The PDK used here is ASAP7 with modified .lib files: the timing, capacitance and power values were changed, while the .lef, .gds and wire RC files are unchanged. All results below are for the modified .lib, and differ from what the original PDK gives.

### config.mk
export PLATFORM = asap7
export DESIGN_NAME = uart_axis_rr_arbiter
export DESIGN_NICKNAME = d
export VERILOG_FILES = /design/src/rtl/uart_axis_rr_arbiter.sv
export SDC_FILE = /design/constraint.sdc
export NUM_CORES = 1
export LEC_CHECK = 0
export BC_NLDM_LIB_FILES = /design/modified/asap7sc7p5t_AO_RVT_FF_nldm_211120.lib /design/modified/asap7sc7p5t_INVBUF_RVT_FF_nldm_220122.lib /design/modified/asap7sc7p5t_OA_RVT_FF_nldm_211120.lib /design/modified/asap7sc7p5t_SIMPLE_RVT_FF_nldm_211120.lib /design/modified/asap7sc7p5t_SEQ_RVT_FF_nldm_220123.lib
export BUFFER_PORTS_ARGS = -buffer_cell BUFx3_ASAP7_75t_R
export CORE_MARGIN = 0.75
export CORE_UTILIZATION = 50
export CORNER = BC
export DETAILED_ROUTE_END_ITERATION = 7
export PLACE_DENSITY_LB_ADDON = 0.08
export SYNTH_ARGS = -nofsm -noshare
export SYNTH_HDL_FRONTEND = slang
export SYNTH_SLANG_ARGS = --single-unit
### constraint.sdc
# times in ps, capacitances in fF
create_clock -name M_AXIS_ACLK -period 345 [get_ports M_AXIS_ACLK]
set_clock_uncertainty 5 [all_clocks]
set_input_delay 17.25 -clock M_AXIS_ACLK [delete_from_list [all_inputs] [get_ports M_AXIS_ACLK]]
set_output_delay 17.25 -clock M_AXIS_ACLK [all_outputs]
set_load 1 [all_outputs]
### src/rtl/uart_axis_rr_arbiter.sv
// Round-robin merge of N_CH UART word-packer AXI-Stream sources onto one
// AXI-Stream master. Each grant allows at most BURST_LEN beats from one
// channel. TUSER carries the source channel of every output beat.
module uart_axis_rr_arbiter #(
  parameter int N_CH      = 4,
  parameter int ID_W      = 2,
  parameter int BURST_LEN = 4
) (
  input  logic                 M_AXIS_ACLK,
  input  logic                 M_AXIS_ARESETN,
  input  logic [N_CH-1:0]      cfg_en,
  input  logic [N_CH-1:0]      S_AXIS_TVALID,
  input  logic [N_CH*32-1:0]   S_AXIS_TDATA,
  output logic [N_CH-1:0]      S_AXIS_TREADY,
  output logic                 M_AXIS_TVALID,
  output logic [31:0]          M_AXIS_TDATA,
  output logic [ID_W-1:0]      M_AXIS_TUSER,
  input  logic                 M_AXIS_TREADY,
  output logic [15:0]          grant_cnt
);

  typedef enum logic [0:0] {
    ST_IDLE  = 1'b0,
    ST_BURST = 1'b1
  } state_e;

  // Reset value of last_grant makes channel 0 the first winner.
  localparam logic [ID_W-1:0] LAST_CH     = ID_W'(N_CH - 1);
  localparam logic [7:0]      BURST_LEN_C = 8'(BURST_LEN);

  state_e            state_r;
  state_e            state_nxt_s;
  logic [ID_W-1:0]   grant_r;
  logic [ID_W-1:0]   grant_nxt_s;
  logic [ID_W-1:0]   last_grant_r;
  logic [ID_W-1:0]   last_grant_nxt_s;
  logic [7:0]        beat_cnt_r;
  logic [7:0]        beat_cnt_nxt_s;
  logic [15:0]       grant_cnt_r;
  logic              grant_inc_s;

  logic [N_CH-1:0]   req_s;
  logic [N_CH-1:0]   req_rot_s;
  int                off_s;
  logic [ID_W-1:0]   pick_s;
  logic              pick_vld_s;

  logic [N_CH-1:0]   grant_oh_s;
  logic              g_en_s;
  logic [31:0]       sel_data_s;
  logic              can_load_s;
  logic [N_CH-1:0]   tready_s;
  logic              xfer_s;

  logic              m_tvalid_r;
  logic [31:0]       m_tdata_r;
  logic [ID_W-1:0]   m_tuser_r;

  // Round-robin pick: rotate requests so bit 0 is the channel after last_grant, take the lowest set bit.
  always_comb begin
    req_s      = S_AXIS_TVALID & cfg_en;
    req_rot_s  = N_CH'({req_s, req_s} >> (int'(last_grant_r) + 1));
    pick_vld_s = |req_s;
    off_s      = 0;
    for (int i = N_CH - 1; i >= 0; i--) begin
      off_s = req_rot_s[i] ? i : off_s;
    end
    pick_s = ID_W'((int'(last_grant_r) + 1 + off_s) % N_CH);
  end

  // Granted-channel decode: one-hot grant, its enable bit and its data word.
  always_comb begin
    grant_oh_s = {{(N_CH-1){1'b0}}, 1'b1} << grant_r;
    g_en_s     = |(cfg_en & grant_oh_s);
    sel_data_s = 32'h0000_0000;
    for (int k = 0; k < N_CH; k++) begin
      sel_data_s = sel_data_s | (S_AXIS_TDATA[32*k +: 32] & {32{grant_oh_s[k]}});
    end
  end

  // FSM state register: arbitration state, grant bookkeeping and grant counter.
  always_ff @(posedge M_AXIS_ACLK or negedge M_AXIS_ARESETN) begin
    if (!M_AXIS_ARESETN) begin
      state_r      <= ST_IDLE;
      grant_r      <= {ID_W{1'b0}};
      last_grant_r <= LAST_CH;
      beat_cnt_r   <= 8'd0;
      grant_cnt_r  <= 16'd0;
    end else begin
      state_r      <= state_nxt_s;
      grant_r      <= grant_nxt_s;
      last_grant_r <= last_grant_nxt_s;
      beat_cnt_r   <= beat_cnt_nxt_s;
      grant_cnt_r  <= grant_inc_s ? (grant_cnt_r + 16'd1) : grant_cnt_r;
    end
  end

  // FSM next state: grant in IDLE, count beats and decide when to release in BURST.
  always_comb begin
    state_nxt_s      = state_r;
    grant_nxt_s      = grant_r;
    last_grant_nxt_s = last_grant_r;
    beat_cnt_nxt_s   = beat_cnt_r;
    grant_inc_s      = 1'b0;
    case (state_r)
      ST_IDLE: begin
        if (pick_vld_s) begin
          state_nxt_s    = ST_BURST;
          grant_nxt_s    = pick_s;
          beat_cnt_nxt_s = 8'd0;
          grant_inc_s    = 1'b1;
        end else begin
          state_nxt_s = ST_IDLE;
        end
      end
      ST_BURST: begin
        if (!g_en_s) begin
          // Channel disabled under us: give the grant up right away.
          state_nxt_s      = ST_IDLE;
          last_grant_nxt_s = grant_r;
        end else if (!can_load_s) begin
          // Downstream stall freezes the burst.
          state_nxt_s = ST_BURST;
        end else if (xfer_s) begin
          if ((beat_cnt_r + 8'd1) == BURST_LEN_C) begin
            state_nxt_s      = ST_IDLE;
            last_grant_nxt_s = grant_r;
            beat_cnt_nxt_s   = 8'd0;
          end else begin
            beat_cnt_nxt_s = beat_cnt_r + 8'd1;
          end
        end else begin
          // Room downstream but the source has nothing: release early.
          state_nxt_s      = ST_IDLE;
          last_grant_nxt_s = grant_r;
        end
      end
      default: begin
        state_nxt_s = ST_IDLE;
      end
    endcase
  end

  // FSM outputs: source ready for the granted channel and the resulting handshake.
  always_comb begin
    can_load_s = !m_tvalid_r || M_AXIS_TREADY;
    if ((state_r == ST_BURST) && can_load_s) begin
      tready_s = grant_oh_s & cfg_en;
    end else begin
      tready_s = {N_CH{1'b0}};
    end
    xfer_s = |(S_AXIS_TVALID & tready_s);
  end

  // Single-stage output register: load on transfer, drop valid when consumed, otherwise hold.
  always_ff @(posedge M_AXIS_ACLK or negedge M_AXIS_ARESETN) begin
    if (!M_AXIS_ARESETN) begin
      m_tvalid_r <= 1'b0;
      m_tdata_r  <= 32'h0000_0000;
      m_tuser_r  <= {ID_W{1'b0}};
    end else if (xfer_s) begin
      m_tvalid_r <= 1'b1;
      m_tdata_r  <= sel_data_s;
      m_tuser_r  <= grant_r;
    end else if (M_AXIS_TREADY) begin
      m_tvalid_r <= 1'b0;
    end else begin
      m_tvalid_r <= m_tvalid_r;
    end
  end

  assign S_AXIS_TREADY = tready_s;
  assign M_AXIS_TVALID = m_tvalid_r;
  assign M_AXIS_TDATA  = m_tdata_r;
  assign M_AXIS_TUSER  = m_tuser_r;
  assign grant_cnt     = grant_cnt_r;

endmodule

### asap7_excerpts/config.mk
# Excerpt of asap7/config.mk
# The design's config.mk overrides what is set with ?=.
export DONT_USE_CELLS          = *x1p*_ASAP7* *xp*_ASAP7*
export DONT_USE_CELLS          += SDF* ICG*
export IO_PLACER_H             ?= M4
export IO_PLACER_V             ?= M5
export MIN_ROUTING_LAYER       ?= M2
export MIN_CLK_ROUTING_LAYER   ?= M4
export MAX_ROUTING_LAYER       ?= M7
### asap7_excerpts/tech.lef
# Excerpt of asap7/lef/asap7_tech_1x_201209.lef
LAYER M1
  TYPE ROUTING ;
  DIRECTION VERTICAL ;
  PITCH 0.036 ;
  WIDTH 0.018 ;
END M1
LAYER M2
  TYPE ROUTING ;
  DIRECTION HORIZONTAL ;
  WIDTH 0.018 ;
  PITCH 0.045 0.036 ;
END M2
LAYER M3
  TYPE ROUTING ;
  DIRECTION VERTICAL ;
  PITCH 0.036 ;
  WIDTH 0.018 ;
END M3
LAYER M4
  TYPE ROUTING ;
  DIRECTION HORIZONTAL ;
  PITCH 0.048 ;
  WIDTH 0.024 ;
END M4
LAYER M5
  TYPE ROUTING ;
  DIRECTION VERTICAL ;
  PITCH 0.048 ;
  WIDTH 0.024 ;
END M5
LAYER M6
  TYPE ROUTING ;
  DIRECTION HORIZONTAL ;
  PITCH 0.064 ;
  WIDTH 0.032 ;
END M6
LAYER M7
  TYPE ROUTING ;
  DIRECTION VERTICAL ;
  PITCH 0.064 ;
  WIDTH 0.032 ;
  TYPE ROUTING ;
  DIRECTION VERTICAL ;
END M7
# Excerpt of asap7/lef/asap7sc7p5t_28_R_1x_220121a.lef
SITE asap7sc7p5t
  CLASS CORE ;
  SIZE 0.054 BY 0.270 ;
END asap7sc7p5t
### asap7_excerpts/setRC.tcl
# Excerpt of asap7/setRC.tcl
# Resistance in kohm and capacitance in fF, per um of wire. Final timing uses extracted values instead.
set_layer_rc -layer M2 -resistance 4.62311E-02 -capacitance 1.84542E-01
set_layer_rc -layer M3 -resistance 3.63251E-02 -capacitance 1.53955E-01
set_layer_rc -layer M4 -resistance 2.03083E-02 -capacitance 1.89434E-01
set_layer_rc -layer M5 -resistance 1.93005E-02 -capacitance 1.71593E-01
set_layer_rc -layer M6 -resistance 1.18619E-02 -capacitance 1.76146E-01
set_layer_rc -layer M7 -resistance 1.25311E-02 -capacitance 1.47030E-01
set_wire_rc -signal -resistance 3.23151E-02 -capacitance 1.73323E-01
set_wire_rc -clock -resistance 5.13971E-02 -capacitance 1.44549E-01
### asap7_excerpts/modified/cells.lib
/* Modified .lib (not the original ASAP7 values) */
/* Excerpt of the modified library that the flow read. Cells: for some kinds of gate, the type with
   the most total area after synthesis of the first run. It also covers part of the worst setup path
   after layout of the first run. Some of that path's arcs have their delay table, with only the
   index points near the path's slews and loads. Further tables are examples, with their first few
   index points only. All files have the units and conditions of the first. Everything else is left
   out. */
/* /design/modified/asap7sc7p5t_AO_RVT_FF_nldm_211120.lib (modified) */
library (asap7sc7p5t_AO_RVT_FF_nldm_211120) {
  delay_model : table_lookup;
  capacitive_load_unit (1,ff);
  leakage_power_unit : "1pW";
  time_unit : "1ps";
  voltage_unit : "1V";
  nom_voltage : 0.77;
  lu_table_template (delay_template_7x7_x1) {
    variable_1 : input_net_transition;
    variable_2 : total_output_net_capacitance;
  }
  cell (AO21x1_ASAP7_75t_R) {
    area : 0.08748;
    leakage_power () {
      value : 65.6121;
    }
    pin (Y) {
      direction : output;
      function : "(A1 * A2) + (B)";
      timing () {
        related_pin : "A1";
        timing_sense : positive_unate;
        timing_type : combinational;
        cell_rise (delay_template_7x7_x1) {
          index_1 ("5, 10, 20");
          index_2 ("0.72, 1.44");
          values ( \
            "7.50636, 8.89112", \
            "8.04084, 9.42786", \
            "8.92576, 10.3382" \
          );
        }
      }
    }
    pin (A1) {
      direction : input;
      capacitance : 0.570407;
      rise_capacitance : 0.570407;
      fall_capacitance : 0.562669;
    }
    pin (A2) {
      direction : input;
      capacitance : 0.583439;
      rise_capacitance : 0.583439;
      fall_capacitance : 0.583281;
    }
    pin (B) {
      direction : input;
      capacitance : 0.583706;
      rise_capacitance : 0.576673;
      fall_capacitance : 0.583706;
    }
  }
}
/* /design/modified/asap7sc7p5t_INVBUF_RVT_FF_nldm_220122.lib (modified) */
library (asap7sc7p5t_INVBUF_RVT_FF_nldm_211120) {
  lu_table_template (delay_template_7x7_x1) {
    variable_1 : input_net_transition;
    variable_2 : total_output_net_capacitance;
  }
  cell (BUFx2_ASAP7_75t_R) {
    area : 0.0729;
    leakage_power () {
      value : 89.588;
    }
    pin (Y) {
      direction : output;
      function : "A";
    }
    pin (A) {
      direction : input;
      capacitance : 0.513567;
      rise_capacitance : 0.513567;
      fall_capacitance : 0.513268;
    }
  }
  cell (BUFx3_ASAP7_75t_R) {
    area : 0.08748;
    pin (Y) {
      direction : output;
      function : "A";
      timing () {
        related_pin : "A";
        timing_sense : positive_unate;
        timing_type : combinational;
        cell_rise (delay_template_7x7_x1) {
          index_1 ("80, 160");
          index_2 ("23.04, 46.08");
          values ( \
            "28.0659, 40.931", \
            "31.9123, 44.8316" \
          );
        }
      }
    }
    pin (A) {
      direction : input;
      capacitance : 0.617227;
      rise_capacitance : 0.617096;
      fall_capacitance : 0.617227;
    }
  }
  cell (INVx1_ASAP7_75t_R) {
    area : 0.04374;
    leakage_power () {
      value : 31.6377;
    }
    pin (Y) {
      direction : output;
      function : "!A";
      timing () {
        related_pin : "A";
        timing_sense : negative_unate;
        timing_type : combinational;
        cell_rise (delay_template_7x7_x1) {
          index_1 ("20, 40, 80");
          index_2 ("11.52, 23.04");
          values ( \
            "37.9375, 67.3781", \
            "44.9631, 74.5215", \
            "58.4996, 88.1623" \
          );
        }
      }
    }
    pin (A) {
      direction : input;
      capacitance : 0.765762;
      rise_capacitance : 0.765719;
      fall_capacitance : 0.765762;
    }
  }
}
/* /design/modified/asap7sc7p5t_OA_RVT_FF_nldm_211120.lib (modified) */
library (asap7sc7p5t_OA_RVT_FF_nldm_211120) {
  lu_table_template (delay_template_7x7_x1) {
    variable_1 : input_net_transition;
    variable_2 : total_output_net_capacitance;
  }
  power_lut_template (power_template_7x7_x1) {
    variable_1 : input_transition_time;
    variable_2 : total_output_net_capacitance;
  }
  cell (OA211x2_ASAP7_75t_R) {
    area : 0.11664;
    leakage_power () {
      value : 54.935;
    }
    pin (Y) {
      direction : output;
      function : "(A1 * B * C) + (A2 * B * C)";
      internal_power () {
        related_pin : "C";
        when : "(!A1 * A2 * B)";
        rise_power (power_template_7x7_x1) {
          index_1 ("5, 10, 20");
          index_2 ("1.44, 2.88, 5.76");
          values ( \
            "0.391831, 0.402074, 0.41784", \
            "0.388197, 0.398094, 0.413996", \
            "0.383687, 0.392048, 0.396924" \
          );
        }
      }
    }
    pin (A1) {
      direction : input;
      capacitance : 0.606106;
      rise_capacitance : 0.601036;
      fall_capacitance : 0.606106;
    }
    pin (A2) {
      direction : input;
      capacitance : 0.638869;
      rise_capacitance : 0.638475;
      fall_capacitance : 0.638869;
    }
    pin (B) {
      direction : input;
      capacitance : 0.489459;
      rise_capacitance : 0.489459;
      fall_capacitance : 0.481926;
    }
    pin (C) {
      direction : input;
      capacitance : 0.500932;
      rise_capacitance : 0.500932;
      fall_capacitance : 0.491839;
    }
  }
  cell (OA21x2_ASAP7_75t_R) {
    area : 0.10206;
    pin (Y) {
      direction : output;
      function : "(A1 * B) + (A2 * B)";
      timing () {
        related_pin : "A2";
        timing_sense : positive_unate;
        timing_type : combinational;
        cell_rise (delay_template_7x7_x1) {
          index_1 ("40, 80, 160");
          index_2 ("1.44, 2.88");
          values ( \
            "17.7474, 19.7483", \
            "21.5515, 23.5854", \
            "26.2751, 28.489" \
          );
        }
      }
    }
    pin (A1) {
      direction : input;
      capacitance : 0.69256;
      rise_capacitance : 0.683334;
      fall_capacitance : 0.69256;
    }
    pin (A2) {
      direction : input;
      capacitance : 0.726309;
      rise_capacitance : 0.726309;
      fall_capacitance : 0.726232;
    }
    pin (B) {
      direction : input;
      capacitance : 0.71268;
      rise_capacitance : 0.71268;
      fall_capacitance : 0.704762;
    }
  }
}
/* /design/modified/asap7sc7p5t_SIMPLE_RVT_FF_nldm_211120.lib (modified) */
library (asap7sc7p5t_SIMPLE_RVT_FF_nldm_250407) {
  lu_table_template (delay_template_7x7) {
    variable_1 : input_net_transition;
    variable_2 : total_output_net_capacitance;
  }
  power_lut_template (power_template_7x7) {
    variable_1 : input_transition_time;
    variable_2 : total_output_net_capacitance;
  }
  cell (AND2x2_ASAP7_75t_R) {
    area : 0.08748;
    cell_leakage_power : 80.4228;
    leakage_power () {
      value : 80.4228;
    }
    pin (Y) {
      direction : output;
      function : "(A * B)";
    }
    pin (A) {
      direction : input;
      capacitance : 0.51463;
      rise_capacitance : 0.51463;
      fall_capacitance : 0.504355;
    }
    pin (B) {
      direction : input;
      capacitance : 0.52508;
      rise_capacitance : 0.524286;
      fall_capacitance : 0.52508;
    }
  }
  cell (AND4x1_ASAP7_75t_R) {
    area : 0.10206;
    pin (Y) {
      direction : output;
      function : "(A * B * C * D)";
      timing () {
        related_pin : "A";
        timing_sense : positive_unate;
        timing_type : combinational;
        cell_rise (delay_template_7x7) {
          index_1 ("80, 160");
          index_2 ("0.72, 1.44, 2.88");
          values ( \
            "27.3006, 29.748, 33.8764", \
            "34.067, 36.6385, 40.834" \
          );
        }
      }
    }
    pin (A) {
      direction : input;
      capacitance : 0.598407;
      rise_capacitance : 0.597313;
      fall_capacitance : 0.598407;
    }
    pin (B) {
      direction : input;
      capacitance : 0.558612;
      rise_capacitance : 0.558612;
      fall_capacitance : 0.549018;
    }
    pin (C) {
      direction : input;
      capacitance : 0.557021;
      rise_capacitance : 0.557021;
      fall_capacitance : 0.546575;
    }
    pin (D) {
      direction : input;
      capacitance : 0.573351;
      rise_capacitance : 0.573351;
      fall_capacitance : 0.562242;
    }
  }
  cell (MAJx2_ASAP7_75t_R) {
    area : 0.13122;
    cell_leakage_power : 115.173;
    leakage_power () {
      value : 115.173;
    }
    pin (Y) {
      direction : output;
      function : "(A * B) + (A * C) + (B * C)";
      timing () {
        related_pin : "A";
        timing_sense : positive_unate;
        timing_type : combinational;
        cell_rise (delay_template_7x7) {
          index_1 ("5, 10, 20");
          index_2 ("1.44, 2.88, 5.76");
          values ( \
            "12.2244, 14.1157, 17.3512", \
            "13.2869, 15.1752, 18.4028", \
            "15.3885, 17.2713, 20.4913" \
          );
        }
      }
    }
    pin (A) {
      direction : input;
      capacitance : 0.745901;
      rise_capacitance : 0.745901;
      fall_capacitance : 0.745555;
    }
    pin (B) {
      direction : input;
      capacitance : 1.41329;
      rise_capacitance : 1.4008;
      fall_capacitance : 1.41329;
    }
    pin (C) {
      direction : input;
      capacitance : 1.21708;
      rise_capacitance : 1.2142;
      fall_capacitance : 1.21708;
    }
  }
  cell (NAND2x1_ASAP7_75t_R) {
    area : 0.08748;
    cell_leakage_power : 78.1344;
    leakage_power () {
      value : 78.1344;
    }
    pin (Y) {
      direction : output;
      function : "(!A) + (!B)";
      timing () {
        related_pin : "A";
        timing_sense : negative_unate;
        timing_type : combinational;
        cell_rise (delay_template_7x7) {
          index_1 ("5, 10");
          index_2 ("0.72, 1.44");
          values ( \
            "5.50601, 6.92761", \
            "6.66973, 8.09982" \
          );
        }
      }
      internal_power () {
        related_pin : "B";
        rise_power (power_template_7x7) {
          index_1 ("5, 10");
          index_2 ("0.72, 1.44");
          values ( \
            "0.512804, 0.560661", \
            "0.467708, 0.509228" \
          );
        }
      }
    }
    pin (A) {
      direction : input;
      capacitance : 1.10056;
      rise_capacitance : 1.10056;
      fall_capacitance : 1.06622;
    }
    pin (B) {
      direction : input;
      capacitance : 1.10216;
      rise_capacitance : 1.10052;
      fall_capacitance : 1.10216;
    }
  }
  cell (NOR2x1_ASAP7_75t_R) {
    area : 0.08748;
    cell_leakage_power : 29.3587;
    leakage_power () {
      value : 29.3587;
    }
    pin (Y) {
      direction : output;
      function : "(!A * !B)";
      timing () {
        related_pin : "A";
        timing_sense : negative_unate;
        timing_type : combinational;
        cell_rise (delay_template_7x7) {
          index_1 ("5, 10");
          index_2 ("0.72, 1.44");
          values ( \
            "3.63815, 4.65107", \
            "4.29164, 5.33689" \
          );
        }
      }
    }
    pin (A) {
      direction : input;
      capacitance : 1.10033;
      rise_capacitance : 1.06328;
      fall_capacitance : 1.10033;
    }
    pin (B) {
      direction : input;
      capacitance : 1.11523;
      rise_capacitance : 1.11523;
      fall_capacitance : 1.11325;
    }
  }
  cell (OR4x1_ASAP7_75t_R) {
    area : 0.10206;
    cell_leakage_power : 74.4362;
    leakage_power () {
      value : 74.4362;
    }
    pin (Y) {
      direction : output;
      function : "(A) + (B) + (C) + (D)";
      timing () {
        related_pin : "A";
        timing_sense : positive_unate;
        timing_type : combinational;
        cell_rise (delay_template_7x7) {
          index_1 ("5, 10");
          index_2 ("0.72, 1.44, 2.88");
          values ( \
            "7.65252, 9.23256, 12.1958", \
            "8.74593, 10.3279, 13.2998" \
          );
        }
      }
    }
    pin (A) {
      direction : input;
      capacitance : 0.584668;
      rise_capacitance : 0.584668;
      fall_capacitance : 0.583288;
    }
    pin (B) {
      direction : input;
      capacitance : 0.546144;
      rise_capacitance : 0.535908;
      fall_capacitance : 0.546144;
    }
    pin (C) {
      direction : input;
      capacitance : 0.544977;
      rise_capacitance : 0.533703;
      fall_capacitance : 0.544977;
    }
    pin (D) {
      direction : input;
      capacitance : 0.561094;
      rise_capacitance : 0.548836;
      fall_capacitance : 0.561094;
    }
  }
  cell (TIEHIx1_ASAP7_75t_R) {
    area : 0.04374;
    cell_leakage_power : 0.959979;
    leakage_power () {
      value : 0.959979;
    }
    pin (H) {
      direction : output;
      function : "1";
    }
  }
  cell (XNOR2x2_ASAP7_75t_R) {
    area : 0.16038;
    cell_leakage_power : 89.5317;
    leakage_power () {
      value : 89.5317;
    }
    pin (Y) {
      direction : output;
      function : "(A * B) + (!A * !B)";
      timing () {
        related_pin : "A";
        timing_sense : non_unate;
        timing_type : combinational;
        cell_rise (delay_template_7x7) {
          index_1 ("5, 10");
          index_2 ("1.44, 2.88");
          values ( \
            "20.1132, 22.3126", \
            "21.234, 23.4386" \
          );
        }
      }
    }
    pin (A) {
      direction : input;
      capacitance : 1.33116;
      rise_capacitance : 1.32327;
      fall_capacitance : 1.33116;
    }
    pin (B) {
      direction : input;
      capacitance : 1.24764;
      rise_capacitance : 1.24764;
      fall_capacitance : 1.12941;
    }
  }
}
/* /design/modified/asap7sc7p5t_SEQ_RVT_FF_nldm_220123.lib (modified) */
library (asap7sc7p5t_SEQ_RVT_FF_nldm_220123) {
  lu_table_template (delay_template_7x7) {
    variable_1 : input_net_transition;
    variable_2 : total_output_net_capacitance;
  }
  power_lut_template (passive_power_template_7x1) {
    variable_1 : input_transition_time;
  }
  cell (DFFASRHQNx1_ASAP7_75t_R) {
    area : 0.37908;
    leakage_power () {
      value : 205.925;
    }
    pin (QN) {
      direction : output;
      function : "IQN";
      timing () {
        related_pin : "CLK";
        timing_sense : non_unate;
        timing_type : rising_edge;
        cell_fall (delay_template_7x7) {
          index_1 ("5, 10, 20");
          index_2 ("0.72, 1.44");
          values ( \
            "20.8178, 23.0512", \
            "21.6911, 23.9274", \
            "23.2884, 25.5211" \
          );
        }
      }
    }
    pin (CLK) {
      direction : input;
      capacitance : 0.477994;
      rise_capacitance : 0.477994;
      fall_capacitance : 0.47781;
      internal_power () {
        when : "(!D * !RESETN * !SETN * !QN)";
        rise_power (passive_power_template_7x1) {
          index_1 ("5, 10, 20");
          values ( \
            "0.344535, 0.33955, 0.334721" \
          );
        }
      }
    }
    pin (D) {
      direction : input;
      capacitance : 0.592258;
      rise_capacitance : 0.592258;
      fall_capacitance : 0.589485;
    }
    pin (RESETN) {
      direction : input;
      capacitance : 0.762764;
      rise_capacitance : 0.762764;
      fall_capacitance : 0.760288;
    }
    pin (SETN) {
      direction : input;
      capacitance : 1.10624;
      rise_capacitance : 1.104;
      fall_capacitance : 1.10624;
    }
    ff (IQN,IQNN) {
      clear : "!SETN";
      clocked_on : "CLK";
      next_state : "!D";
      preset : "!RESETN";
    }
  }
}
The following results are with the modified .lib, not the original.
# Yosys cells after proc, flatten, opt, wreduce, memory -nomap -nowiden
# Cells that the tools add are included.
# op_classes
n_addsub	4
eq_ne	7
n_shift	2
mux	24
bitwise	11
n_reduce_logical	10
# op_table
cell	n
AND 32 bit	4
bitwise OR 32 bit	3
2-to-1 mux 8 bit	5
adder 16 x 1 -> 16 bit, second input constant	1
2-to-1 mux 2 bit	8
one-hot mux 8 bit (2 select lines)	1
AND 4 bit	3
OR reduction 4 bit	3
adder 8 x 1 -> 8 bit, second input constant	1
== test 8 x 3 -> 1 bit, second input constant	1
2-to-1 mux 1 bit	8
inequality test 2 x 1 -> 1 bit, second input constant	4
>> shifter 8 x 3 -> 4 bit	1
2-to-1 mux 4 bit	1
AND reduction 4 bit	1
<< shifter 1 x 2 -> 4 bit, first input constant	1
adder 2 x 1 -> 3 bit, second input constant	1
inequality test 3 x 2 -> 1 bit, second input constant	1
AND reduction 3 bit	1
adder 2 bit	1
inequality test 2 bit, second input constant	1
one-hot mux 1 bit (2 select lines)	1
AND reduction 2 bit	1
nonzero test 2 bit	1
4 further kinds	4
# totals
reg_bits	64
inputBits	139
elab_cells	66

# Logic depth before layout (Yosys ltp)
# Gate-level depths: netlist of the first run.
# depth
depth_word	10
depth_mapped	8

# Worst setup path before layout of the first run
# Ideal clock, no wire load.
# synth_timing
path_type	reg-to-reg
start	reg grant_cnt_r[2], in the netlist grant_cnt[2]
end	reg grant_cnt_r[15], in the netlist grant_cnt[15]
arrival_ps	145.8
path_slack_ps	190.8
stages_incl_launch_ff	6
path_buffers	0
period_less_slack_ps	154.2
cell_sequence	DFFASRHQNx1 -> OR4x1 -> OR4x1 -> OR3x2 -> OR5x1 -> XNOR2x1
# synth_via
elab_chain_len	1
# synth_lines
item	line	source
from (decl)	39	logic [15:0] grant_cnt_r;
from (signal assigned)	94	grant_cnt_r <= grant_inc_s ? (grant_cnt_r + 16'd1) : grant_cnt_r;
adder 16 x 1 -> 16 bit	94	
# No other way between the ends.
# A chain may end at the register's enable or synchronous reset.

# Worst setup path after layout of the first run
# layout_timing
start	reg grant_r[0]
end	reg m_tdata_r[4], in the netlist M_AXIS_TDATA[4]
# layout_via
elab_chain_len	5
word_cells_on_any_way	12
# layout_lines
item	line	source
from (decl)	33	logic [ID_W-1:0] grant_r;
from (signal assigned)	85	grant_r <= {ID_W{1'b0}};
from (signal assigned)	91	grant_r <= grant_nxt_s;
<< shifter 1 x 2 -> 4 bit *	73	grant_oh_s = {{(N_CH-1){1'b0}}, 1'b1} << grant_r;
AND 4 bit / AND 32 bit (equally long branches)	148, 77	
2-to-1 mux 4 bit / bitwise OR 32 bit (equally long branches)	147, 77	
AND 4 bit / bitwise OR 32 bit (equally long branches)	152, 77	
OR reduction 4 bit / bitwise OR 32 bit (equally long branches)	152, 77	
to (signal assigned)	163	m_tdata_r <= sel_data_s;
to (decl)	56	logic [31:0] m_tdata_r;
# Every way passes the cells marked *; elsewhere a longest branch is shown, timed or not.

# Use of the excerpt's cells after synthesis of the first run
# synth_cell_usage
lib_cell	n	area_um2
DFFASRHQNx1	64	24.261
OA211x2	68	7.932
NAND2x1	76	6.648
INVx1	132	5.774
OA21x2	40	4.082
BUFx2	33	2.406
XNOR2x2	12	1.925
AO21x1	16	1.400
NOR2x1	10	0.875
AND2x2	9	0.787
OR4x1	7	0.714
AND4x1	6	0.612
MAJx2	1	0.131
TIEHIx1	1	0.044
types not in the excerpt (18)	76	8.646
all cells	551	66.237

# Cell delays on the worst setup path of the routed design of the first run
# Extracted parasitics: loads include the wires, and delays are computed at the effective capacitance, not at the whole load.
# layout_launch
path_type	reg-to-reg
launch_clk_at_ps	27.7
# layout_arcs
lib_cell	pins	edges	input_wire_delay_ps	in_slew_ps	fanout	load_cap_fF	cell_delay_ps	t_out_ps
DFFASRHQNx1	CLK to QN	rise to fall	0.0	9.6	1	0.67	21.5	49.2
BUFx3	A to Y	fall to fall	0.0	7.9	39	27.21	18.3	67.5
INVx1	A to Y	fall to rise	6.9	39.6	17	12.79	46.3	120.8
AND4x1	A to Y	rise to rise	2.4	83.6	1	1.16	29.1	152.2
OA31x2	A2 to Y	rise to rise	0.1	11.9	32	33.68	47.4	199.7
BUFx3	A to Y	rise to rise	5.2	88.6	21	25.56	26.6	231.5
OA21x2	A2 to Y	rise to rise	7.4	43.7	1	0.83	17.2	256.1
# layout_path_end
arrival_ps	256.2
t_required_ps	359.0
path_slack_ps	102.8

The following results are with the modified .lib, not the original.
==> metrics.csv, run 1 <==
stage;metric;value;unit
final_layout;design_area;88.5;µm²
synth;synth_area_leader_cell;DFFASRHQNx1;
pwr;p_clk_share;14.1;%
worst_setup_path;crit_start;grant_r[0];
final_layout;register_area;24.3;µm²
cts;cts_tree;done;
floorplanning;io_pins;194;
timing;hold_viol_final;1;
outcome;violations;negative hold slack;
pwr;switching_share;29.9;%
worst_setup_path;rr_endpoint;M_AXIS_TDATA[4];
drt;viasPerCell;6.41;
drt;via_count;5652;
pwr;power.density;26900;nW/µm²
floorplanning;initial_utilization;50.8;%
worst_setup_path;critical_path.max_fanout;39;
timing;rsz0062_at_grt;no;
global_routing;grt_pass1_wl;2390;µm
worst_setup_path;critPathCaptureType;flop;
synth;synth_most_common_cell;INVx1;
timing;period_share;70.2;%
timing;maxSlewViolCount;0;
place;io_buffers;193;
pwr;seqPwrFrac;21.7;%
cts;cts_sinks;64;
final_layout;fin_util;67.9;%
timing;hold_ws;-0.0184;ps
cts;cts_resized;0;
final_layout;multiInputGateArea;33.8;µm²
pwr;p_sw;0.000713;W
final_layout;drive_above_1_share;44.7;%
floorplanning;die_area;169;µm²
drt;drc;0;
worst_setup_path;required;359;ps
timing;slew_headroom;54.0;%
synth;ys_types;32;
final_layout;n_antenna_cell;0;
synth;ys_top_cells_by_area;DFFASRHQNx1 (37%), OA211x2 (12%), NAND2x1 (10%);
synth;syn_area_per_cell;0.120;µm²
drt;drt_iter0_drc;119;
synth;synth_flop_cell;DFFASRHQNx1;
global_routing;overflow;0;
cts;clkSlewWorstSetupHoldPaths;11;ps
final_layout;fill_cells;744;
synth;synthTopCellsByCount;INVx1 (132), NAND2x1 (76), OA211x2 (68), DFFASRHQNx1 (64), OA21x2 (40);
synth;synth_warnings;1;
cts;numCtsBuffers;9;
floorplanning;die_w;13.0;µm
outcome;status;finished, violations left;
timing;period_minus_slack;242;ps
timing;setup_viol;0;
synth;ys_async_sr_fraction;100;%
place;dp_hpwl;1180;µm
drt;wl_per_cell;1.68;µm
floorplanning;num_rows;42;
synth;ys_seq_area_share;36.6;%
worst_hold_path;hp-class;in -> async;
worst_setup_path;criticalPathCategory;reg -> reg;
worst_setup_path;r2r_cells;6;
global_routing;grt_max_degree;65;
cts;clock_latency;29;ps
worst_setup_path;startpoint_type;flop;
cts;cts_setup_buffers;0;
worst_setup_path;arrival;256;ps
place;place_area;86.5;µm²
final_layout;area_delta_synth_final;33.7;%
synth;syn_area;66.2;µm²
global_routing;grt_util_all_layers;11.0;%
global_routing;grt_pass1_vias;5551;
pwr;p_comb_share;64.2;%
synth;synth_top_cell_area_share;36.6;%
drt;finalWirelength;1480;µm
cts;clockBufferDepth;2;
worst_setup_path;regToRegSetupSlack;103;ps
worst_setup_path;rr_startpoint;grant_r[0];
job;max_cap_violations;0;
drt;drt_pass1_iterations;4;
place;gp_congestion;0.561;
drt;ant_nets;0;
synth;ys_ff_latch;64;
timing;tns;0;ps
floorplanning;die_h;13.0;µm
pwr;vdd.ir_drop.worst;0.00993;V
pwr;p_leak;44.5;nW
cts;htreeDepth;3;
cts;root_buffer;BUFx4;
final_layout;nNetsFinal;932;
timing;worst_pin_slew;147;ps
synth;syn_inst;551;
timing;fmax;4130;MHz
cts;hold_buffers;2;
pwr;p_int;0.00167;W
floorplanning;core-area;130;µm²
==> power groups by stage <==
| stage | combinational [W] | sequential [W] | clock (W) |
|---|---|---|---|
| floorplan | 0.00119 | 0.000496 | 0 |
| global route | 0.00158 | 0.000523 | 0.000349 |
| finish | 0.00153 | 0.000517 | 0.000337 |
| global placement | 0.00151 | 0.000519 | 0 |
| CTS | 0.00153 | 0.000517 | 0.000340 |
| detailed placement | 0.00152 | 0.000522 | 0 |
==> metal layers <==
metal | vias to the layer above | routed length [µm] | GRT usage [%]
M6 | 0 | 0 | 0
M7 | - | 0 | 0
M5 | 0 | 81 | 4.54
M1 | 2217 | - | -
M4 | 124 | 169 | 5.10
M3 | 408 | 703 | 21.5
M2 | 2903 | 529 | 23.4
==> worst max-delay path by stage <==
stage,slack (ps),depth (start not counted),endpoint
floorplan,191,5,grant_cnt[15]
global placement,116,6,M_AXIS_TDATA[4]
detailed placement,113,6,M_AXIS_TDATA[4]
CTS,110,6,M_AXIS_TDATA[4]
global route,92,6,M_AXIS_TDATA[3]
finish,103,6,M_AXIS_TDATA[4]
==> kinds of logic after synthesis <==
| group | synth area share, % |
|---|---|
| other | 0.0660 |
| adder cells (fa/ha/maj) | 0.198 |
| buffers and inverters | 12.3 |
| XOR/XNOR | 3.41 |
| AO/OA/AOI/OAI | 29.0 |
| AND/OR/NAND/NOR | 18.4 |
| flip-flops | 36.6 |
==> through the flow <==
step	worst slack [ps]	hold slack [ps]	total power, W	instances
floorplan	191	-2.45	0.00169	614
global placement	116	19.2	0.00203	864
detailed placement	113	19.4	0.00204	864
CTS	110	6.64	0.00239	882
global route	92.0	4.10	0.00245	882
finish	103	-0.0184	0.00238	882
==> sequential cells by signal, indices dropped and copies added (netlist names) <==
signal / count
M_AXIS_TDATA: 32
M_AXIS_TUSER: 2
M_AXIS_TVALID: 1
beat_cnt_r: 8
grant_cnt: 16
grant_r: 2
last_grant_r: 2
state_r: 1
==> final cells by class <==
class	count	area share, %
tie	64	3.16
clock buffer	15	2.04
inverter	132	6.52
tap	84	2.77
timing repair buffer	201	19.9
multi-input combinational	321	38.1
sequential	64	27.4
clock inverter	1	0.0823
==> placed cells by master, fill, tap and decap left out, drive strengths merged <==
cell	n
OR2	5
OR3	9
XNOR2	13
AO22	3
AND4	6
XOR2	1
MAJ	1
BUF	216
NOR2	10
INV	133
AOI22	1
NAND3	1
AND3	9
OA31	1
OA21	40
TIEHI	64
AO21	16
OAI21	36
NAND2	76
AOI21	1
OR5	2
AO32	2
OA211	68
OR4	7
AND2	9
DFFASRHQN	64
AO221	2
OAI22	1
AND5	1
==> worst max-delay path: stages, from the launching register on <==
cell and delay, ps:
DFFASRHQNx1 21, BUFx3 18, INVx1 46, AND4x1 29, OA31x2 47, BUFx3 27
OA21x2 17
(Power assumes the default switching activity.)
==> inputs of run 2 (changes only) <==
--- a/config.mk
+++ b/config.mk
@@ -8,7 +8,7 @@
 export BC_NLDM_LIB_FILES = /design/modified/asap7sc7p5t_AO_RVT_FF_nldm_211120.lib /design/modified/asap7sc7p5t_INVBUF_RVT_FF_nldm_220122.lib /design/modified/asap7sc7p5t_OA_RVT_FF_nldm_211120.lib /design/modified/asap7sc7p5t_SIMPLE_RVT_FF_nldm_211120.lib /design/modified/asap7sc7p5t_SEQ_RVT_FF_nldm_220123.lib
 export BUFFER_PORTS_ARGS = -buffer_cell BUFx3_ASAP7_75t_R
 export CORE_MARGIN = 0.75
-export CORE_UTILIZATION = 50
+export CORE_UTILIZATION = 47
 export CORNER = BC
 export DETAILED_ROUTE_END_ITERATION = 7
 export PLACE_DENSITY_LB_ADDON = 0.08
==> constraint.sdc (replaced) <==
# times in ps, capacitances in fF
create_clock -name M_AXIS_ACLK -period 200 [get_ports M_AXIS_ACLK]
set_clock_uncertainty 5 [all_clocks]
set_input_delay 10 -clock M_AXIS_ACLK [delete_from_list [all_inputs] [get_ports M_AXIS_ACLK]]
set_output_delay 10 -clock M_AXIS_ACLK [all_outputs]
set_load 1 [all_outputs]
The following results are with the modified .lib, not the original.
==> run 2 against run 1 <==
Net effect:
- the flow now finishes without violations
- power grew 68%
- register-to-register slack got worse by 70 ps
- sequential cell count unchanged
- final cell count increased by 1.0%
- first-iteration DRC count decreased by 16%
- largest power group unchanged
- highest routed layer unchanged
==> metrics.csv, run 2 (same netlist as run 1, synthesis figures left out) <==
stage;metric;value;unit
worst_setup_path;criticalPathCategory;reg -> reg;
worst_hold_path;hp-start;S_AXIS_TVALID[0];
cts;clkSlewWorstSetupHoldPaths;9;ps
timing;hold_viol_final;0;
pwr;p_comb_share;67.1;%
final_layout;largest_reg_flops;32;
drt;finalWirelength;1510;µm
worst_setup_path;required;214;ps
pwr;p_leak;44.6;nW
global_routing;grt_util_all_layers;10.4;%
pwr;power.density;45200;nW/µm²
worst_setup_path;crit_slowest_cell;DFFASRHQNx1;
timing;period_minus_slack;167;ps
cts;htreeDepth;3;
floorplanning;core-area;137;µm²
worst_setup_path;rr_startpoint;grant_r[0];
pwr;p_int;0.00279;W
worst_setup_path;critical_path.max_fanout;29;
pwr;seqPwrFrac;21.8;%
worst_hold_path;worstHoldEndpoint;M_AXIS_TUSER[1];
cts;clock_latency;28;ps
final_layout;final_cell_mix;BUFx3 (201), INVx1 (132), NAND2x1 (76);
worst_hold_path;hp-class;in -> reg;
final_layout;register_area;24.3;µm²
drt;viasPerCell;6.35;
drt;via_count;5658;
drt;ant_nets;0;
floorplanning;num_rows;43;
timing;setup_viol;0;
final_layout;multiInputGateArea;33.8;µm²
worst_setup_path;max_stage_delay;25;ps
worst_setup_path;r2r_cells;6;
cts;cts_sinks;64;
pwr;vdd.ir_drop.worst;0.0143;V
global_routing;grt_pass1_vias;5692;
timing;hold_ws;2.23;ps
floorplanning;io_pins;194;
final_layout;final_common_cell;BUFx3;
place;dp.cells;870;
cts;root_buffer;BUFx4;
final_layout;nNetsFinal;939;
final_layout;fill_cells;826;
floorplanning;die_area;179;µm²
place;place_area;87.0;µm²
drt;wl_per_cell;1.69;µm
worst_setup_path;regToRegSetupSlack;33;ps
final_layout;area_delta_synth_final;34.1;%
drt;drt_pass1_iterations;3;
floorplanning;die_h;13.4;µm
timing;period_share;83.4;%
pwr;switching_share;30.6;%
job;max_cap_violations;0;
place;gp_congestion;0.582;
drt;drt_iter0_drc;100;
floorplanning;die_w;13.4;µm
worst_setup_path;cp_common_cell;BUFx3;
pwr;p_sw;0.00123;W
place;dp_hpwl;1210;µm
cts;numCtsBuffers;9;
timing;maxSlewViolCount;0;
final_layout;n_antenna_cell;0;
worst_setup_path;critPathCaptureType;flop;
worst_setup_path;startpoint_type;flop;
timing;slew_headroom;47.4;%
global_routing;grt_pass1_wl;2420;µm
worst_setup_path;crit_start;grant_r[0];
outcome;status;finished, final reports clean;
worst_hold_path;whs_path_depth;4;
final_layout;fin_cells;891;
timing;rsz0062_at_grt;no;
timing;worst_pin_slew;168;ps
timing;tns;0;ps
worst_setup_path;arrival;181;ps
global_routing;grt_max_degree;78;
final_layout;design_area;88.8;µm²
cts;cts_tree;done;
cts;cts_resized;0;
worst_setup_path;path_cells;BUFx3, AND3x1, AO32x1, OA31x2, BUFx3, OA21x2;
place;io_buffers;193;
worst_setup_path;rr_endpoint;M_AXIS_TDATA[12];
cts;clockBufferDepth;2;
final_layout;drive_above_1_share;45.2;%
pwr;p_clk_share;11.1;%
floorplanning;initial_utilization;48.2;%
drt;drc;0;
timing;fmax;5990;MHz
global_routing;overflow;0;
[run 2: routing by layer]
metal	wire, µm	track usage, %	vias to the layer above
M1	-	-	2231
M2	507	20.6	2922
M3	724	21.0	375
M4	181	5.01	130
M5	96	4.79	0
M6	0	0	0
M7	0	0	-
[run 2: how the worst max path moves through the flow]
stage	to
floorplan	grant_cnt[15]
global placement	grant_cnt[15]
detailed placement	grant_cnt[15]
CTS	grant_cnt[15]
global route	M_AXIS_TDATA[12]
finish	M_AXIS_TDATA[12]
[run 2: repair_timing]
action                                 in CTS  in global routing
endpoints found under the hold margin      17                  2
hold buffers                                4                  1
setup buffers                               0                  0
setup endpoints to repair                   0                  0
[run 2: worst max-delay path: cells and delay by family (launching register included)]
kind            cells  cell delay, ps
compound gates      3              56
buf+inv             2              36
flops               1              25
simple gates        1              19
[run 2: per-stage QoR]
stage | worst slack, ps | power (W) | utilization [%]
2_1_floorplan | 45.8 | 0.00291 | -
3_3_place_gp | 41.4 | 0.00354 | 63.3
3_5_place_dp | 39.2 | 0.00356 | 63.3
4_1_cts | 37.7 | 0.00401 | 64.6
5_1_grt | 32.0 | 0.00413 | 64.7
6_report | 33.1 | 0.00401 | 64.7
[run 2: power groups by stage]
stage          sequential (W)  combinational, W  clock [W]
6_report             0.000874           0.00269   0.000446
3_3_place_gp         0.000879           0.00266          0
2_1_floorplan        0.000856           0.00206          0
4_1_cts              0.000874           0.00269   0.000450
3_5_place_dp         0.000882           0.00268          0
5_1_grt              0.000883           0.00278   0.000465
[run 2: area by class of cell]
cell class	count	area share [%]
clock buffers	13	1.46
clock inverters	3	0.213
inverters	132	6.50
multi-input cells	321	38.0
flip-flops and latches	64	27.3
well taps	86	2.82
tie cells	64	3.15
repair buffers	208	20.5
==> inputs of run 3 (changes only) <==
==> constraint.sdc (replaced) <==
# times in ps, capacitances in fF
create_clock -name M_AXIS_ACLK -period 140 [get_ports M_AXIS_ACLK]
set_clock_uncertainty 5 [all_clocks]
set_input_delay 7 -clock M_AXIS_ACLK [delete_from_list [all_inputs] [get_ports M_AXIS_ACLK]]
set_output_delay 7 -clock M_AXIS_ACLK [all_outputs]
set_load 1 [all_outputs]
The following results are with the modified .lib, not the original.
==> run 3 against run 2 <==
Net effect:
- the run now ends with negative setup slack unresolved
- sequential power grew 38%
- register-to-register slack got worse by 35 ps
- combinational power grew 74%
- non-clock buffer count rose by 55
- via count is 4.8% higher
- fmax increased by 17%
- global-route usage increased by 0.32 points
- power rose by 63%
- setup slack worse by 35 ps
==> metrics.csv, run 3 (same netlist as run 1, synthesis figures left out) <==
stage;metric;value;unit
worst_setup_path;critPathCaptureType;flop;
drt;drc;0;
final_layout;fin_util;70.0;%
global_routing;grt_util_all_layers;10.8;%
drt;via_count;5927;
worst_setup_path;crit_buf_inv;4;
job;max_cap_violations;0;
cts;cts_sinks;64;
worst_setup_path;cp_common_cell;BUFx6f;
pwr;p_leak;52.7;nW
final_layout;area_delta_synth_final;45.0;%
final_layout;n_antenna_cell;0;
timing;maxSlewViolCount;0;
drt;viasPerCell;6.27;
final_layout;largest_reg_flops;32;
cts;clock_latency;28;ps
timing;period_minus_slack;142;ps
worst_hold_path;hp-class;in -> reg;
cts;clockBufferDepth;2;
worst_setup_path;required;155;ps
final_layout;final_cell_mix;BUFx3 (230), INVx1 (129), NAND2x1 (76);
outcome;status;finished, violations left;
drt;drt_iter0_drc;133;
floorplanning;num_rows;43;
final_layout;drive_above_1_share;49.4;%
worst_setup_path;cpLargestDelayFamily;compound AO/OA/AOI/OAI gates;
worst_setup_path;max_stage_delay;31;ps
worst_setup_path;criticalPathCategory;reg -> reg;
final_layout;nNetsFinal;994;
floorplanning;die_area;179;µm²
worst_setup_path;critical_path.max_fanout;6;
cts;numCtsBuffers;9;
place;place_ws;0.397;ps
floorplanning;initial_utilization;48.2;%
global_routing;grt_pass1_vias;5745;
pwr;vdd.ir_drop.worst;0.0214;V
timing;rsz0062_at_grt;yes;
pwr;power;0.00654;W
place;gp_congestion;0.576;
timing;slew_headroom;76.0;%
worst_setup_path;arrival;157;ps
cts;htreeDepth;3;
timing;worst_pin_slew;76.8;ps
global_routing;grt_max_degree;59;
drt;finalWirelength;1620;µm
timing;hold_viol_final;0;
place;dp_hpwl;1280;µm
floorplanning;die_h;13.4;µm
global_routing;grt_pass1_wl;2510;µm
worst_setup_path;crit_slowest_cell;DFFASRHQNx1;
global_routing;overflow;0;
timing;fmax;7030;MHz
floorplanning;io_pins;194;
drt;wl_per_cell;1.71;µm
place;io_buffers;193;
floorplanning;die_w;13.4;µm
drt;drt_pass1_iterations;2;
worst_setup_path;path_cells;AND3x1, AO32x1, OA31x2, BUFx6f, BUFx6f, BUFx16f, BUFx6f, OAI21x1, OA21x2;
worst_setup_path;startpoint_type;flop;
drt;ant_nets;0;
cts;root_buffer;BUFx4;
timing;setup_viol;18;
outcome;violations;negative setup slack;
cts;cts_tree;done;
final_layout;final_common_cell;BUFx3;
final_layout;fill_cells;757;
timing;setup_ws;-2.24;ps
floorplanning;core-area;137;µm²
timing;period_share;102;%
cts;clkSlewWorstSetupHoldPaths;10;ps
pwr;power.density;68000;nW/µm²
==> run 3: cell types whose count changed in the layout (fill, tap and decap cells not counted), moves of 2 or more <==
cell	previous run	this run
BUFx3	201	230
INVx2	2	5
BUFx6f	2	19
BUFx4f	2	5
INVx1	132	129
BUFx16f	0	2
==> run 3: metal layers <==
metal  GRT usage [%]  routed length [µm]  vias up
M1                 -                   -     2340
M3              21.3                 776      410
M5              4.22                  91        0
M4              5.01                 193      128
M2              22.5                 554     3049
M7                 0                   0        -
M6                 0                   0        0
==> run 3: final timing paths <==
check                      depth (start not counted)               end  slack [ps]              from
max reg2reg                                        9  M_AXIS_TDATA[28]          -2        grant_r[0]
min in group asynchronous                          5   M_AXIS_TDATA[2]           3    M_AXIS_ARESETN
min reg2reg                                        1     grant_cnt[13]          21     grant_cnt[13]
max in group asynchronous                          5   last_grant_r[0]          86    M_AXIS_ARESETN
max                                                9  M_AXIS_TDATA[28]          -2        grant_r[0]
min                                                5  M_AXIS_TDATA[21]           2  S_AXIS_TDATA[53]
==> run 3: metrics by stage <==
step,cells,hold WS (ps),cell area [µm²],setup TNS (ps)
floorplan,614,-12.7,69.1,-14.0
global placement,899,8.37,90.0,0
detailed placement,899,8.46,90.0,0
CTS,920,0.950,92.0,-1.40
global route,945,1.21,96.1,-93.6
finish,945,2.19,96.1,-14.6
==> run 3: repair_timing <==
item / in CTS / in global routing
hold buffers: 6 / 0
cloned: 0 / 3
pin swaps: 0 / 4
setup endpoints to repair: 2 / 45
setup buffers: 0 / 22
gates resized for setup: 1 / 31
endpoints found under the hold margin: 31 / 0
==> run 3: power by group <==
group          leakage (nW)  internal [W]  switching [W]
Combinational          43.5       0.00319        0.00150
Clock                  1.08      0.000402       0.000235
Sequential             8.12       0.00108       0.000125
==> run 3: layout make-up <==
type                            instances  area, µm²  share of cell area [%]
Clock buffer                           12       1.27                    1.32
Clock inverter                          3      0.190                   0.197
Inverter                              132       5.82                    6.06
Multi-Input combinational cell        321       34.0                    35.4
Sequential cell                        64       24.3                    25.3
Tap cell                               86       2.51                    2.61
Tie cell                               64       2.80                    2.91
Timing Repair Buffer                  263       25.2                    26.2
==> run 3: worst reg2reg max path: cells and delay by family (launching register included) <==
kind	cells	stage delay [ps]
AND/OR/NAND/NOR	1	15
buffers and inverters	4	35
flip-flops	1	31
AO/OA/AOI/OAI	4	48
